**src/rtl/dfd_dst_pkg.sv**
```systemverilog
// Shared types for the debug-bus trace capture block: FSM state encoding,
// the FIFO entry layout and the timestamp-delta width.
package dfd_dst_pkg;

    localparam int DST_DELTA_W = 16;
    localparam int DST_BUS_W   = 64;

    typedef enum logic [1:0] {
        ST_IDLE    = 2'd0,
        ST_ARMED   = 2'd1,
        ST_CAPTURE = 2'd2,
        ST_STOPPED = 2'd3
    } dst_state_e;

    // The data field is sized for the default bus width; other widths are
    // zero-extended or truncated at the entry boundary.
    typedef struct packed {
        logic                   ovf;
        logic [DST_DELTA_W-1:0] tdelta;
        logic [DST_BUS_W-1:0]   data;
    } dst_entry_t;

endpackage

```
**src/rtl/dfd_trace_sync_fifo.sv**
```systemverilog
// Single-clock show-ahead FIFO with exact occupancy; head word reads as zero
// when empty so the drain outputs are clean after reset.
module dfd_trace_sync_fifo #(
    parameter int WIDTH = 8,
    parameter int DEPTH = 8,
    localparam int AW   = $clog2(DEPTH)
) (
    input  logic             clk,
    input  logic             reset,
    input  logic             push,
    input  logic [WIDTH-1:0] wr_data,
    input  logic             pop,
    output logic [WIDTH-1:0] rd_data,
    output logic             full,
    output logic             empty,
    output logic [AW:0]      level
);

    logic [WIDTH-1:0] mem [DEPTH];
    logic [AW-1:0]    wr_ptr;
    logic [AW-1:0]    rd_ptr;

    always_ff @(posedge clk) begin
        if (push) mem[wr_ptr] <= wr_data;
    end

    always_ff @(posedge clk or posedge reset) begin
        if (reset) begin
            wr_ptr <= '0;
            rd_ptr <= '0;
            level  <= '0;
        end else begin
            if (push) wr_ptr <= wr_ptr + AW'(1);
            if (pop)  rd_ptr <= rd_ptr + AW'(1);
            case ({push, pop})
                2'b10:   level <= level + (AW+1)'(1);
                2'b01:   level <= level - (AW+1)'(1);
                default: level <= level;
            endcase
        end
    end

    assign full    = (level == (AW+1)'(DEPTH));
    assign empty   = (level == '0);
    assign rd_data = empty ? '0 : mem[rd_ptr];

endmodule

```
**src/rtl/dfd_dbus_trace_capture.sv**
```systemverilog
// Debug-bus trace capture: arms, starts on a trigger, then logs change events
// with cycle deltas into a FIFO. Define DFD_DBUS_CAPTURE_MASK_EN to honour cfg_mask.
//
// state      | meaning
// -----------+---------------------------------------------------------
// ST_IDLE    | disabled; FIFO still drains
// ST_ARMED   | enabled, waiting for start_trig
// ST_CAPTURE | logging start event and masked bus changes
// ST_STOPPED | capture ended by stop_trig; waits for cfg_enable=0
module dfd_dbus_trace_capture
    import dfd_dst_pkg::*;
#(
    parameter int DEBUG_BUS_WIDTH = 64,
    parameter int FIFO_DEPTH      = 8
) (
    input  logic                         clk,
    input  logic                         reset,
    input  logic [DEBUG_BUS_WIDTH-1:0]   debug_bus,
    input  logic                         cfg_enable,
    input  logic [DEBUG_BUS_WIDTH-1:0]   cfg_mask,
    input  logic                         start_trig,
    input  logic                         stop_trig,
    output logic                         out_valid,
    input  logic                         out_ready,
    output logic [DEBUG_BUS_WIDTH-1:0]   out_data,
    output logic [15:0]                  out_tdelta,
    output logic                         out_ovf,
    output logic [1:0]                   state,
    output logic [7:0]                   drop_cnt,
    output logic [$clog2(FIFO_DEPTH):0]  fifo_level
);

    dst_state_e                 state_q, state_d;
    logic [DEBUG_BUS_WIDTH-1:0] last_val;
    logic [DEBUG_BUS_WIDTH-1:0] mask;
    logic [DST_DELTA_W-1:0]     delta_q;
    logic                       pending_ovf;
    logic [7:0]                 drop_q;
    logic                       arm, start_evt, chg_evt, cap_evt;
    logic                       push, pop, drop, full, empty;
    dst_entry_t                 wr_entry, rd_entry;

`ifdef DFD_DBUS_CAPTURE_MASK_EN
    assign mask = cfg_mask;
`else
    logic unused_cfg_mask;
    assign unused_cfg_mask = ^cfg_mask;
    assign mask            = '1;
`endif

    always_comb begin
        state_d = state_q;
        if (!cfg_enable) begin
            state_d = ST_IDLE;
        end else begin
            case (state_q)
                ST_IDLE:    state_d = ST_ARMED;
                ST_ARMED:   if (start_trig) state_d = ST_CAPTURE;
                ST_CAPTURE: if (stop_trig)  state_d = ST_STOPPED;
                default:    state_d = state_q;
            endcase
        end
    end

    assign arm       = (state_q == ST_IDLE) && cfg_enable;
    assign start_evt = (state_q == ST_ARMED) && cfg_enable && start_trig;
    assign chg_evt   = (state_q == ST_CAPTURE) && cfg_enable
                       && (|((debug_bus ^ last_val) & mask));
    assign cap_evt   = start_evt | chg_evt;
    assign pop       = out_valid & out_ready;
    // A full FIFO still accepts when the head leaves in the same cycle.
    assign push      = cap_evt && (!full || pop);
    assign drop      = cap_evt && !push;

    assign wr_entry = '{ovf:    pending_ovf,
                        tdelta: start_evt ? '0 : delta_q,
                        data:   DST_BUS_W'(debug_bus)};

    always_ff @(posedge clk or posedge reset) begin
        if (reset) begin
            state_q     <= ST_IDLE;
            last_val    <= '0;
            delta_q     <= '0;
            pending_ovf <= 1'b0;
            drop_q      <= '0;
        end else begin
            state_q <= state_d;
            if (arm) begin
                last_val    <= '0;
                pending_ovf <= 1'b0;
                drop_q      <= '0;
            end else begin
                if (cap_evt) last_val <= debug_bus;
                if (drop) begin
                    pending_ovf <= 1'b1;
                    if (drop_q != 8'hFF) drop_q <= drop_q + 8'd1;
                end else if (push) begin
                    pending_ovf <= 1'b0;
                end
            end
            if (cap_evt)
                delta_q <= DST_DELTA_W'(1);
            else if (state_q == ST_CAPTURE && delta_q != '1)
                delta_q <= delta_q + DST_DELTA_W'(1);
        end
    end

    dfd_trace_sync_fifo #(
        .WIDTH ($bits(dst_entry_t)),
        .DEPTH (FIFO_DEPTH)
    ) u_fifo (
        .clk     (clk),
        .reset   (reset),
        .push    (push),
        .wr_data (wr_entry),
        .pop     (pop),
        .rd_data (rd_entry),
        .full    (full),
        .empty   (empty),
        .level   (fifo_level)
    );

    assign out_valid  = !empty;
    assign out_data   = DEBUG_BUS_WIDTH'(rd_entry.data);
    assign out_tdelta = rd_entry.tdelta;
    assign out_ovf    = rd_entry.ovf;
    assign state      = state_q;
    assign drop_cnt   = drop_q;

endmodule

```
**config.mk**
```make
export PLATFORM = ihp-sg13g2
export DESIGN_NAME = dfd_dbus_trace_capture
export DESIGN_NICKNAME = d
export VERILOG_FILES = /design/src/rtl/dfd_dst_pkg.sv /design/src/rtl/dfd_trace_sync_fifo.sv /design/src/rtl/dfd_dbus_trace_capture.sv
export SDC_FILE = /design/constraint.sdc
export NUM_CORES = 1
export LEC_CHECK = 0
export ABC_AREA = 0
export BUFFER_PORTS_ARGS = -buffer_cell sg13g2_buf_2
export CAP_MARGIN = 20
export CORE_ASPECT_RATIO = 1.2
export CORE_MARGIN = 30
export CORE_UTILIZATION = 34
export DETAILED_ROUTE_END_ITERATION = 6
export SYNTH_ARGS = -nofsm -noshare
export SYNTH_HDL_FRONTEND = slang
export SYNTH_SLANG_ARGS = --single-unit
```
**constraint.sdc**
```tcl
create_clock -name clk -period 2.39 [get_ports clk]
set_input_delay 0.1195 -clock clk [delete_from_list [all_inputs] [get_ports clk]]
set_output_delay 0.1195 -clock clk [all_outputs]
set_load 0.02 [all_outputs]
```
==> flow_summary.toml, run 1 <==
[setup_path]
r2r_slack_ns = 0.29
cp_data_arrival_time_ns = 2.42
critical_path.max_fanout = 8
r2r-start = "last_val[35]$_DFFE_PP0P_"
worst_path_largest_cell_delay_ns = 0.36
timing.critical_path.required_ns = 2.61
worstSetupStartpoint = "debug_bus[35]"
slowest_stage = "sg13g2_dlygate4sd3_1"
end_kind = "flip-flop"
cp-start-kind = "primary input"
cp_cell_sequence = "dlygate4sd3_1 -> buf_2 -> xor2_1 -> nor4_1 -> nand4_1 -> nor4_2 -> buf_4 -> o21ai_1 -> buf_4 -> buf_1 -> buf_1 -> buf_4 -> buf_8 -> mux2_1 -> nor2b_1"
critPathMostFrequentCell = "sg13g2_buf_4"
worstReg2RegEnd = "last_val[37]$_DFFE_PP0P_"
worst_reg2reg_path_depth = 13
critPathKind = "primary input to flip-flop"

[timing]
number_of_max_fanout_violations_in_the_final_report = 1
fin_hold_ws_ns = 0.0621
max-slew-margin-rel_pct = 82.0
finalClockSkew_ns = 0.0100
maxSlewViolCount = 0
layout_worst_path_cycle_share_pct = 92.0
achievable-frequency_ghz = 0.455
minimum_clock_period_ns = 2.20
finalHoldViolations = 0
setup_repair_after_global_routing_missed_its_margin = "no"
max_slew.worst_pin.slew_ns = 0.450
timing.setup.tns_ns = 0
setup_violations = 0

[run]
cap_viol_max_count = 0

[synth]
syn_avg_cell_area_um2 = 26.9
syn_area_um2 = 66800
syn-instance-count = 2488
yosysUniqueCellTypes = 33
synth_top_flop_cell = "sg13g2_dfrbpq_1"
register_bit_total_from_synthesis = 749
synthesis.yosys.warnings = 1
synth.yosys.seq_area_share_pct = 54.9

[hold_path]
hp-class = "primary input to flip-flop"
hold_start = "debug_bus[8]"
worstHoldPathCells = 3
min_delay_worst_endpoint = "last_val[8]$_DFFE_PP0P_"

[pwr]
ir_drop_uv = 23700
power.clock.fraction_pct = 22.7
netSwitchingPower_mw = 10.1
power.share.combinational_pct = 25.6
register_share_of_total_power_pct = 51.7
leakagePower_nw = 7880
cell_area_power_density_nw_per_um2 = 594
switching_share_pct = 21.6
p_int_mw = 36.8

[global_routing]
grt_first_pass_wirelength_um = 186000
gr-usage-all-layers_pct = 6.47
vias_in_the_first_global_route = 23200
grt_start_max_net_pins = 17
grt_overflow_total = 0
initial_antenna_violation_count = 1

[die]
dieHeight_um = 546
initial_utilization_pct = 34.2
die_width_um = 465
standard_cell_core_area_um2 = 196000
full_die_area_um2 = 254000
io-pin-count = 230
tapcell.inserted = 0
placementRows = 128

[placed_design]
place_area_um2 = 73100
dpl.hpwl_um = 97000
routabilityCongestion = 0.508
port_buffers = 165

[cts]
ctsHtreeMaxLevel = 4
cts_num_sinks = 749
ctsLongestPathBuffers = 3
cts_inserted_buffers = 111
clockRootBuffer = "sg13g2_buf_16"
clk_latency_ns = 0.36
cts.clk_slew.worst_paths_ns = 0.03
tritoncts = "built"

[final_layout]
post-route-cell-area_um2 = 79100
final_core_area_utilization_pct = 40.4
ratio_of_cells_with_drive_above_1_in_the_final_layout_pct = 13.6
syn_to_final_growth_pct = 18.3
final_nets = 3706

[drt]
via_per_inst = 5.80
antenna_left = 0
number_of_detailed_routing_iterations_run_before_antenna_repair = 4
drt_first_iter_violations = 769
drt_wl_total_um = 127000
dr_total_vias = 20700
post_drt_wl_per_cell_um = 35.6
drc = 0

[outcome]
failing_checks = "max-fanout violations"
result_of_the_run = "complete, but fails checks"
kinds of logic after synthesis:
logic type,share of synthesized area (%)
AO/OA/AOI/OAI,1.35
XOR/XNOR,1.87
buffers and inverters,7.91
flip-flops,54.9
multiplexers,28.7
other,0.0109
AND/OR/NAND/NOR,5.29
per-layer routing:
metal	wire length, um	track usage (%)
Metal2	66700	15.1
Metal3	59900	11.1
Metal4	639	0.0115
Metal5	0	0
sequential cells by signal (all words and copies together) (netlist names):
register	flops
u_fifo.wr_ptr	3
drop_cnt	8
last_val	64
u_fifo.level	4
delta_q	16
u_fifo.rd_ptr	3
u_fifo.mem	648
pending_ovf	1
state	2
cell type report:
class	instances	area [um^2]
tie cells	648	4700
inverters	16	88.9
flip-flops and latches	749	36700
fillers	11300	116000
multi-input cells	1449	24900
clock buffers	114	5150
diodes	1	5.44
repair buffers	597	7570
cells in the mapped netlist (35+ instances only):
master           number  area share (%)
sg13g2_dfrbpq_1     749              55
sg13g2_mux2_1       716              19
sg13g2_mux4_1       162             9.2
sg13g2_buf_1        109             1.2
sg13g2_nand2_1       97             1.1
sg13g2_nand2b_1      89             1.2
sg13g2_a21oi_1       85             1.2
sg13g2_nor2b_1       85             1.2
sg13g2_xor2_1        74             1.6
sg13g2_buf_8         63             2.2
sg13g2_buf_16        50             3.4
sg13g2_nor2_1        39            0.42
sg13g2_buf_4         35            0.76
through the flow:
| step | setup WS, ns | cells | total power [mW] |
|---|---|---|---|
| 3_5_place_dp | 0.0996 | 3413 | 36.6 |
| 4_1_cts | 0.0149 | 3572 | 47.4 |
| 6_report | 0.190 | 3574 | 47.0 |
| 3_3_place_gp | 0.101 | 3413 | 36.5 |
| 2_1_floorplan | 0.324 | 3135 | 33.0 |
| 5_1_grt | 0.0261 | 3573 | 48.8 |
timing repair:
action                                  4_1_cts  5_1_grt
hold buffers                                 45        0
setup buffers                                 0        1
endpoints found under the setup margin        0       76
hold endpoints to repair                     82        0
gates resized for setup                       0        4
worst max-delay path by stage:
| stage | to | cells past startpoint | slack [ns] |
|---|---|---|---|
| 2_1_floorplan | delta_q[0]$_DFFE_PP0P_ | 1 | 0.32 |
| 3_3_place_gp | last_val[3]$_DFFE_PP0P_ | 15 | 0.10 |
| 3_5_place_dp | u_fifo.mem[5][30]$_DFFE_PP_ | 14 | 0.1 |
| 4_1_cts | out_data[19] | 7 | 0.01 |
| 5_1_grt | last_val[58]$_DFFE_PP0P_ | 15 | 0.03 |
| 6_report | last_val[37]$_DFFE_PP0P_ | 15 | 0.19 |
power by group through the flow:
stage	sequential (mW)	combinational, mW	clock (mW)
floorplan	23.8	9.19	0
global placement	24.4	12.1	0
detailed placement	24.5	12.2	0
CTS	24.3	12.3	10.8
global route	24.6	13.0	11.2
finish	24.3	12.0	10.6
placed cells by master, fill, tap and decap left out, types with 16 or more instances in the layout:
| master | instances |
|---|---|
| sg13g2_dfrbpq_1 | 749 |
| sg13g2_mux2_1 | 716 |
| sg13g2_tiehi | 648 |
| sg13g2_buf_2 | 220 |
| sg13g2_buf_1 | 197 |
| sg13g2_mux4_1 | 162 |
| sg13g2_buf_16 | 134 |
| sg13g2_nand2_1 | 97 |
| sg13g2_nand2b_1 | 89 |
| sg13g2_buf_8 | 89 |
| sg13g2_a21oi_1 | 85 |
| sg13g2_nor2b_1 | 84 |
| sg13g2_xor2_1 | 74 |
| sg13g2_dlygate4sd3_1 | 45 |
| sg13g2_nor2_1 | 39 |
| sg13g2_buf_4 | 26 |
| sg13g2_nand4_1 | 16 |
worst max-delay path: cells and delay by family:
kind / cells / cell delay [ns]
AO/OA/AOI/OAI: 1 / 0.08
XOR/XNOR: 1 / 0.14
buffers and inverters: 8 / 1.20
multiplexers: 1 / 0.13
AND/OR/NAND/NOR: 4 / 0.73
Note: power is estimated with default switching activity, not from simulation.
==> inputs of run 2 (changes only) <==
--- a/config.mk
+++ b/config.mk
@@ -9,9 +9,10 @@
 export BUFFER_PORTS_ARGS = -buffer_cell sg13g2_buf_2
 export CAP_MARGIN = 20
 export CORE_ASPECT_RATIO = 1.2
-export CORE_MARGIN = 30
+export CORE_MARGIN = 25
 export CORE_UTILIZATION = 34
 export DETAILED_ROUTE_END_ITERATION = 6
+export PLACE_DENSITY = 0.61
 export SYNTH_ARGS = -nofsm -noshare
 export SYNTH_HDL_FRONTEND = slang
 export SYNTH_SLANG_ARGS = --single-unit
==> run 2 against run 1 <==
  * The run still ends with max-fanout violations unresolved
  * Largest power group unchanged
  * Critical endpoint is now u_fifo.mem[7][80]$_DFFE_PP_
  * Register-to-register slack lost 0.02 ns
  * Worst hold slack improved by 0.019 ns
  * Clock skew is 0.00056 ns lower
  * Setup slack lost 0.014 ns
==> flow_summary.toml, run 2 (same netlist as run 1, synthesis figures left out) <==
[outcome]
result_of_the_run = "complete, but fails checks"
failing_checks = "max-fanout violations"

[placed_design]
port_buffers = 165
dpl.hpwl_um = 97300
pre_cts_slack_ns = 0.104
routabilityCongestion = 0.486

[cts]
clk_latency_ns = 0.35
cts_num_sinks = 749
tritoncts = "built"
cts_inserted_buffers = 111
ctsLongestPathBuffers = 3
clockRootBuffer = "sg13g2_buf_16"
post_cts.repair.setup_buffers = 0
ctsHtreeMaxLevel = 4
cts.clk_slew.worst_paths_ns = 0.02

[timing]
achievable-frequency_ghz = 0.452
minimum_clock_period_ns = 2.21
max_slew.worst_pin.slew_ns = 0.540
setup_repair_after_global_routing_missed_its_margin = "no"
timing.setup.tns_ns = 0
finalWorstSetupSlack_ns = 0.176
finalClockSkew_ns = 0.00945
number_of_max_fanout_violations_in_the_final_report = 1
maxSlewViolCount = 0
fin_hold_ws_ns = 0.0814
max-slew-margin-rel_pct = 78.5
layout_worst_path_cycle_share_pct = 92.6
finalHoldViolations = 0
setup_violations = 0

[pwr]
power.clock.fraction_pct = 22.7
power.share.combinational_pct = 25.3
p_int_mw = 36.7
cell_area_power_density_nw_per_um2 = 598
post-layout-total-power_mw = 46.8
switching_share_pct = 21.5
leakagePower_nw = 7890
register_share_of_total_power_pct = 51.9
netSwitchingPower_mw = 10.0
ir_drop_uv = 8530

[global_routing]
initial_antenna_violation_count = 0
vias_in_the_first_global_route = 23200
grt_first_pass_wirelength_um = 187000
grt_start_max_net_pins = 17
gr-usage-all-layers_pct = 6.72
grt_overflow_total = 0

[drt]
via_per_inst = 5.78
drt_first_iter_violations = 609
wirelength_metal2_um = 66400
post_drt_wl_per_cell_um = 35.8
wl_metal4_um = 507
antenna_left = 0
wl_metal3_um = 60300
number_of_detailed_routing_iterations_run_before_antenna_repair = 4
drt_wl_total_um = 127000
drc = 0
dr_total_vias = 20500

[die]
full_die_area_um2 = 244000
io-pin-count = 230
standard_cell_core_area_um2 = 196000
tapcell.inserted = 0
die_width_um = 455
initial_utilization_pct = 34.2
placementRows = 128
dieHeight_um = 536

[setup_path]
cp-start-kind = "primary input"
critical_path.max_fanout = 8
critPathKind = "primary input to flip-flop"
end_kind = "flip-flop"
timing.critical_path.required_ns = 2.62
cp_data_arrival_time_ns = 2.45

[run]
cap_viol_max_count = 0

[hold_path]
hp-class = "primary input to flip-flop"

[final_layout]
largest_register_by_flop_count = "u_fifo.mem"
largest_reg_flops = 648
ratio_of_cells_with_drive_above_1_in_the_final_layout_pct = 12.7
final_core_area_utilization_pct = 40.0
highest_count_cells_in_the_layout_ignoring_fill_and_taps = "sg13g2_dfrbpq_1, sg13g2_mux2_1, sg13g2_tiehi"
multiInputGateArea_um2 = 24800
syn_to_final_growth_pct = 17.1
final_nets = 3684
layout.area.seq_um2 = 36700
fillers = 11400
mostFrequentLayoutCell = "sg13g2_dfrbpq_1"
antenna-diode-count = 0
largestRegisters = "u_fifo.mem (648), last_val (64), delta_q (16)"
[run 2: cell count changes in the layout (fill, tap and decap cells not counted), sizes merged]
| cell | previous run | this run |
|---|---|---|
| antennanp | 1 | 0 |
| dlygate4sd3 | 45 | 43 |
| buf | 666 | 646 |
[run 2: repair_timing]
action	in CTS	in global routing
gates resized for setup	0	0
endpoints found under the hold margin	78	0
setup endpoints to repair	0	0
hold buffers	43	0
[run 2: per-layer routing]
| layer | vias to the layer above | track usage (%) | part of all wire, % |
|---|---|---|---|
| Metal3 | 80 | 11.6 | 47 |
| Metal5 | - | 0 | 0 |
| Metal1 | 11100 | - | - |
| Metal2 | 9314 | 15.6 | 52 |
| Metal4 | 0 | 0 | 0.40 |
[run 2: path summary, 6_finish.rpt]
check / start / end / slack, ns / cells past startpoint
max: debug_bus[57] / u_fifo.mem[7][80]$_DFFE_PP_ / 0.18 / 13
min: debug_bus[1] / last_val[1]$_DFFE_PP0P_ / 0.08 / 3
max reg2reg: last_val[0]$_DFFE_PP0P_ / u_fifo.mem[3][78]$_DFFE_PP_ / 0.27 / 11
min reg2reg: u_fifo.mem[5][39]$_DFFE_PP_ / u_fifo.mem[5][39]$_DFFE_PP_ / 0.31 / 1
max in group asynchronous: reset / last_val[45]$_DFFE_PP0P_ / 1.52 / 4
min in group asynchronous: reset / last_val[33]$_DFFE_PP0P_ / 0.40 / 3
[run 2: cell type report]
cell class | count | area share, %
clock buffers | 114 | 6.58
inverters | 16 | 0.114
multi-input cells | 1449 | 31.8
flip-flops and latches | 749 | 46.9
tie cells | 648 | 6.01
repair buffers | 575 | 8.63
[run 2: stage by stage]
step	instance area, um^2	cells
finish	78200	3551
global route	78200	3551
CTS	78200	3551
detailed placement	72400	3394
global placement	72400	3394
floorplan	71500	3135
[run 2: power groups by stage]
stage / clock network [mW] / logic [mW] / registers (mW)
after CTS: 10.7 / 12.1 / 24.3
after global placement: 0 / 12.0 / 24.4
after detailed placement: 0 / 12.0 / 24.5
after global routing: 11.2 / 12.9 / 24.6
final: 10.6 / 11.8 / 24.3
after floorplan: 0 / 9.19 / 23.8
[run 2: worst max-delay path: stages]
cell and delay [ns]:
sg13g2_dlygate4sd3_1 0.36, sg13g2_buf_2 0.14, sg13g2_xor2_1 0.14, sg13g2_nor4_2 0.20
sg13g2_nand4_1 0.24, sg13g2_nor4_2 0.18, sg13g2_buf_2 0.17, sg13g2_o21ai_1 0.15
sg13g2_buf_4 0.13, sg13g2_nand4_1 0.10, sg13g2_buf_8 0.12, sg13g2_buf_2 0.18
sg13g2_mux2_1 0.20
==> inputs of run 3 (changes only) <==
--- a/config.mk
+++ b/config.mk
@@ -6,13 +6,13 @@
 export NUM_CORES = 1
 export LEC_CHECK = 0
 export ABC_AREA = 0
-export BUFFER_PORTS_ARGS = -buffer_cell sg13g2_buf_2
 export CAP_MARGIN = 20
 export CORE_ASPECT_RATIO = 1.2
 export CORE_MARGIN = 25
 export CORE_UTILIZATION = 34
 export DETAILED_ROUTE_END_ITERATION = 6
-export PLACE_DENSITY = 0.61
+export DONT_BUFFER_PORTS = 1
+export PLACE_DENSITY = 0.59
 export SYNTH_ARGS = -nofsm -noshare
 export SYNTH_HDL_FRONTEND = slang
 export SYNTH_SLANG_ARGS = --single-unit
==> run 3 against run 2 <==
  * The run still ends with max-fanout violations unresolved
  * Register-to-register slack got worse by 0.04 ns
  * Setup slack improved by 0.054 ns
  * Critical path depth fell by 1
  * Sequential power barely moved
  * Largest power group unchanged
==> flow_summary.toml, run 3 (same netlist as run 1, synthesis figures left out) <==
[outcome]
result_of_the_run = "complete, but fails checks"
failing_checks = "max-fanout violations"

[drt]
drt_wl_total_um = 138000
wl_metal3_um = 66400
wirelength_metal2_um = 69800
wl_metal4_um = 1220
post_drt_wl_per_cell_um = 39.5
dr_total_vias = 20600
number_of_detailed_routing_iterations_run_before_antenna_repair = 5
drt_first_iter_violations = 700
via_per_inst = 5.90
antenna_left = 0
drc = 0

[global_routing]
initial_antenna_violation_count = 15
grt_start_max_net_pins = 17
vias_in_the_first_global_route = 22400
global_route.usage.metal2_pct = 15.9
grt_use_metal3_pct = 12.4
grt_overflow_total = 0
grt_busiest_layer = "Metal2"
grt_first_pass_wirelength_um = 191000
gr-usage-all-layers_pct = 7.05
grtUsagemetal4_pct = 0.126

[final_layout]
post-route-cell-area_um2 = 77100
highest_count_cells_in_the_layout_ignoring_fill_and_taps = "sg13g2_dfrbpq_1, sg13g2_mux2_1, sg13g2_tiehi"
syn_to_final_growth_pct = 15.4
multiInputGateArea_um2 = 24900
final_core_area_utilization_pct = 39.4
final_nets = 3580
fillers = 11400
largestRegisters = "u_fifo.mem (648), last_val (64), delta_q (16)"
mostFrequentLayoutCell = "sg13g2_dfrbpq_1"
largest_register_by_flop_count = "u_fifo.mem"
layout.area.seq_um2 = 36700
ratio_of_cells_with_drive_above_1_in_the_final_layout_pct = 8.76
largest_reg_flops = 648

[timing]
achievable-frequency_ghz = 0.463
minimum_clock_period_ns = 2.16
max_slew.worst_pin.slew_ns = 0.430
setup_repair_after_global_routing_missed_its_margin = "no"
max-slew-margin-rel_pct = 82.8
number_of_max_fanout_violations_in_the_final_report = 1
finalClockSkew_ns = 0.0103
setup_violations = 0
layout_worst_path_cycle_share_pct = 90.4
maxSlewViolCount = 0
finalHoldViolations = 0

[die]
initial_utilization_pct = 34.2
placementRows = 128
standard_cell_core_area_um2 = 196000
io-pin-count = 230
dieHeight_um = 536
full_die_area_um2 = 244000
die_width_um = 455
tapcell.inserted = 0

[hold_path]
hp-class = "primary input to flip-flop"
min_delay_worst_endpoint = "u_fifo.level[1]$_DFFE_PP0P_"
hold_start = "cfg_enable"
worstHoldPathCells = 4

[setup_path]
r2r_slack_ns = 0.23
timing.critical_path.required_ns = 2.62
end_kind = "flip-flop"
worst_reg2reg_path_depth = 12
critPathKind = "flip-flop to flip-flop"
cp-start-kind = "flip-flop"
r2r-start = "last_val[57]$_DFFE_PP0P_"
worstReg2RegEnd = "u_fifo.mem[6][35]$_DFFE_PP_"
cp_data_arrival_time_ns = 2.39
critical_path.max_fanout = 8

[pwr]
netSwitchingPower_mw = 10.1
post-layout-total-power_mw = 46.6
power.clock.fraction_pct = 23.0
leakagePower_nw = 7950
register_share_of_total_power_pct = 52.2
power.share.combinational_pct = 24.8
switching_share_pct = 21.6
p_int_mw = 36.5
ir_drop_uv = 8870
cell_area_power_density_nw_per_um2 = 604

[run]
cap_viol_max_count = 0

[placed_design]
routabilityCongestion = 0.484
dpl.hpwl_um = 91800
port_buffers = 0
place_area_um2 = 70100

[cts]
ctsHtreeMaxLevel = 4
clk_latency_ns = 0.36
tritoncts = "built"
cts_inserted_buffers = 111
clockRootBuffer = "sg13g2_buf_16"
ctsLongestPathBuffers = 3
cts_num_sinks = 749
cts.clk_slew.worst_paths_ns = 0.03
-- run 3: cell count changes in the layout (fill, tap and decap cells not counted) --
cell	change
sg13g2_buf_1	+23
sg13g2_antennanp	+38
sg13g2_buf_16	-10
sg13g2_nor4_1	-3
sg13g2_nor4_2	+3
sg13g2_dlygate4sd3_1	+26
sg13g2_buf_8	-16
sg13g2_buf_2	-130
sg13g2_buf_4	+3
-- run 3: worst max-delay path, cell delays in order, from the launching register on --
cell	delay, ns
sg13g2_dfrbpq_1	0.18
sg13g2_xor2_1	0.11
sg13g2_nor4_2	0.21
sg13g2_nand4_1	0.25
sg13g2_nor4_2	0.18
sg13g2_buf_2	0.12
sg13g2_o21ai_1	0.12
sg13g2_buf_2	0.14
sg13g2_nand4_1	0.11
sg13g2_buf_8	0.13
sg13g2_buf_4	0.13
sg13g2_buf_4	0.16
sg13g2_mux2_1	0.19
-- run 3: how the worst max path moves through the flow --
stage | startpoint | end | slack, ns
CTS | last_val[9]$_DFFE_PP0P_ | u_fifo.mem[6][39]$_DFFE_PP_ | 0.04
detailed placement | last_val[2]$_DFFE_PP0P_ | u_fifo.mem[6][35]$_DFFE_PP_ | -0.23
global route | last_val[53]$_DFFE_PP0P_ | u_fifo.mem[6][51]$_DFFE_PP_ | 0.03
finish | last_val[57]$_DFFE_PP0P_ | u_fifo.mem[6][35]$_DFFE_PP_ | 0.23
global placement | last_val[2]$_DFFE_PP0P_ | u_fifo.mem[7][5]$_DFFE_PP_ | 0.10
floorplan | reset | delta_q[0]$_DFFE_PP0P_ | 0.32
-- run 3: final cells by class --
| type | count | share of cell area (%) |
|---|---|---|
| sequential | 749 | 47.6 |
| multi-input combinational | 1449 | 32.3 |
| timing repair buffer | 471 | 6.97 |
| clock buffer | 114 | 6.68 |
| tie | 648 | 6.10 |
| antenna | 38 | 0.268 |
| inverter | 16 | 0.115 |
-- run 3: stage by stage --
step	hold WS, ns	std cells	setup WS [ns]	TNS [ns]
final	0.119	3485	0.230	0
after global routing	0.0536	3478	0.0327	0
after CTS	0.0341	3383	0.0442	0
after detailed placement	0.219	3199	-0.228	-1.74
after global placement	0.220	3198	0.104	0
after floorplan	0.207	3135	0.324	0
-- run 3: repair_timing --
item | in CTS | in global routing
setup buffers | 1 | 0
hold endpoints to repair | 584 | 0
pin swaps | 1 | 1
setup endpoints to repair | 8 | 20
hold buffers | 69 | 0
gates resized for setup | 2 | 3
-- run 3: power by group through the flow --
| stage | sequential (mW) | combinational [mW] | clock (mW) |
|---|---|---|---|
| after floorplan | 23.8 | 9.19 | 0 |
| after global routing | 24.6 | 12.4 | 11.3 |
| after CTS | 24.3 | 11.7 | 10.8 |
| final | 24.3 | 11.6 | 10.7 |
| after global placement | 24.4 | 11.4 | 0 |
| after detailed placement | 24.5 | 11.4 | 0 |
-- run 3: metal layers --
metal   part of all wire, %  up-vias
Metal1                    -    10900
Metal5                0.070        -
Metal4                 0.89       16
Metal3                   48      132
Metal2                   51     9482
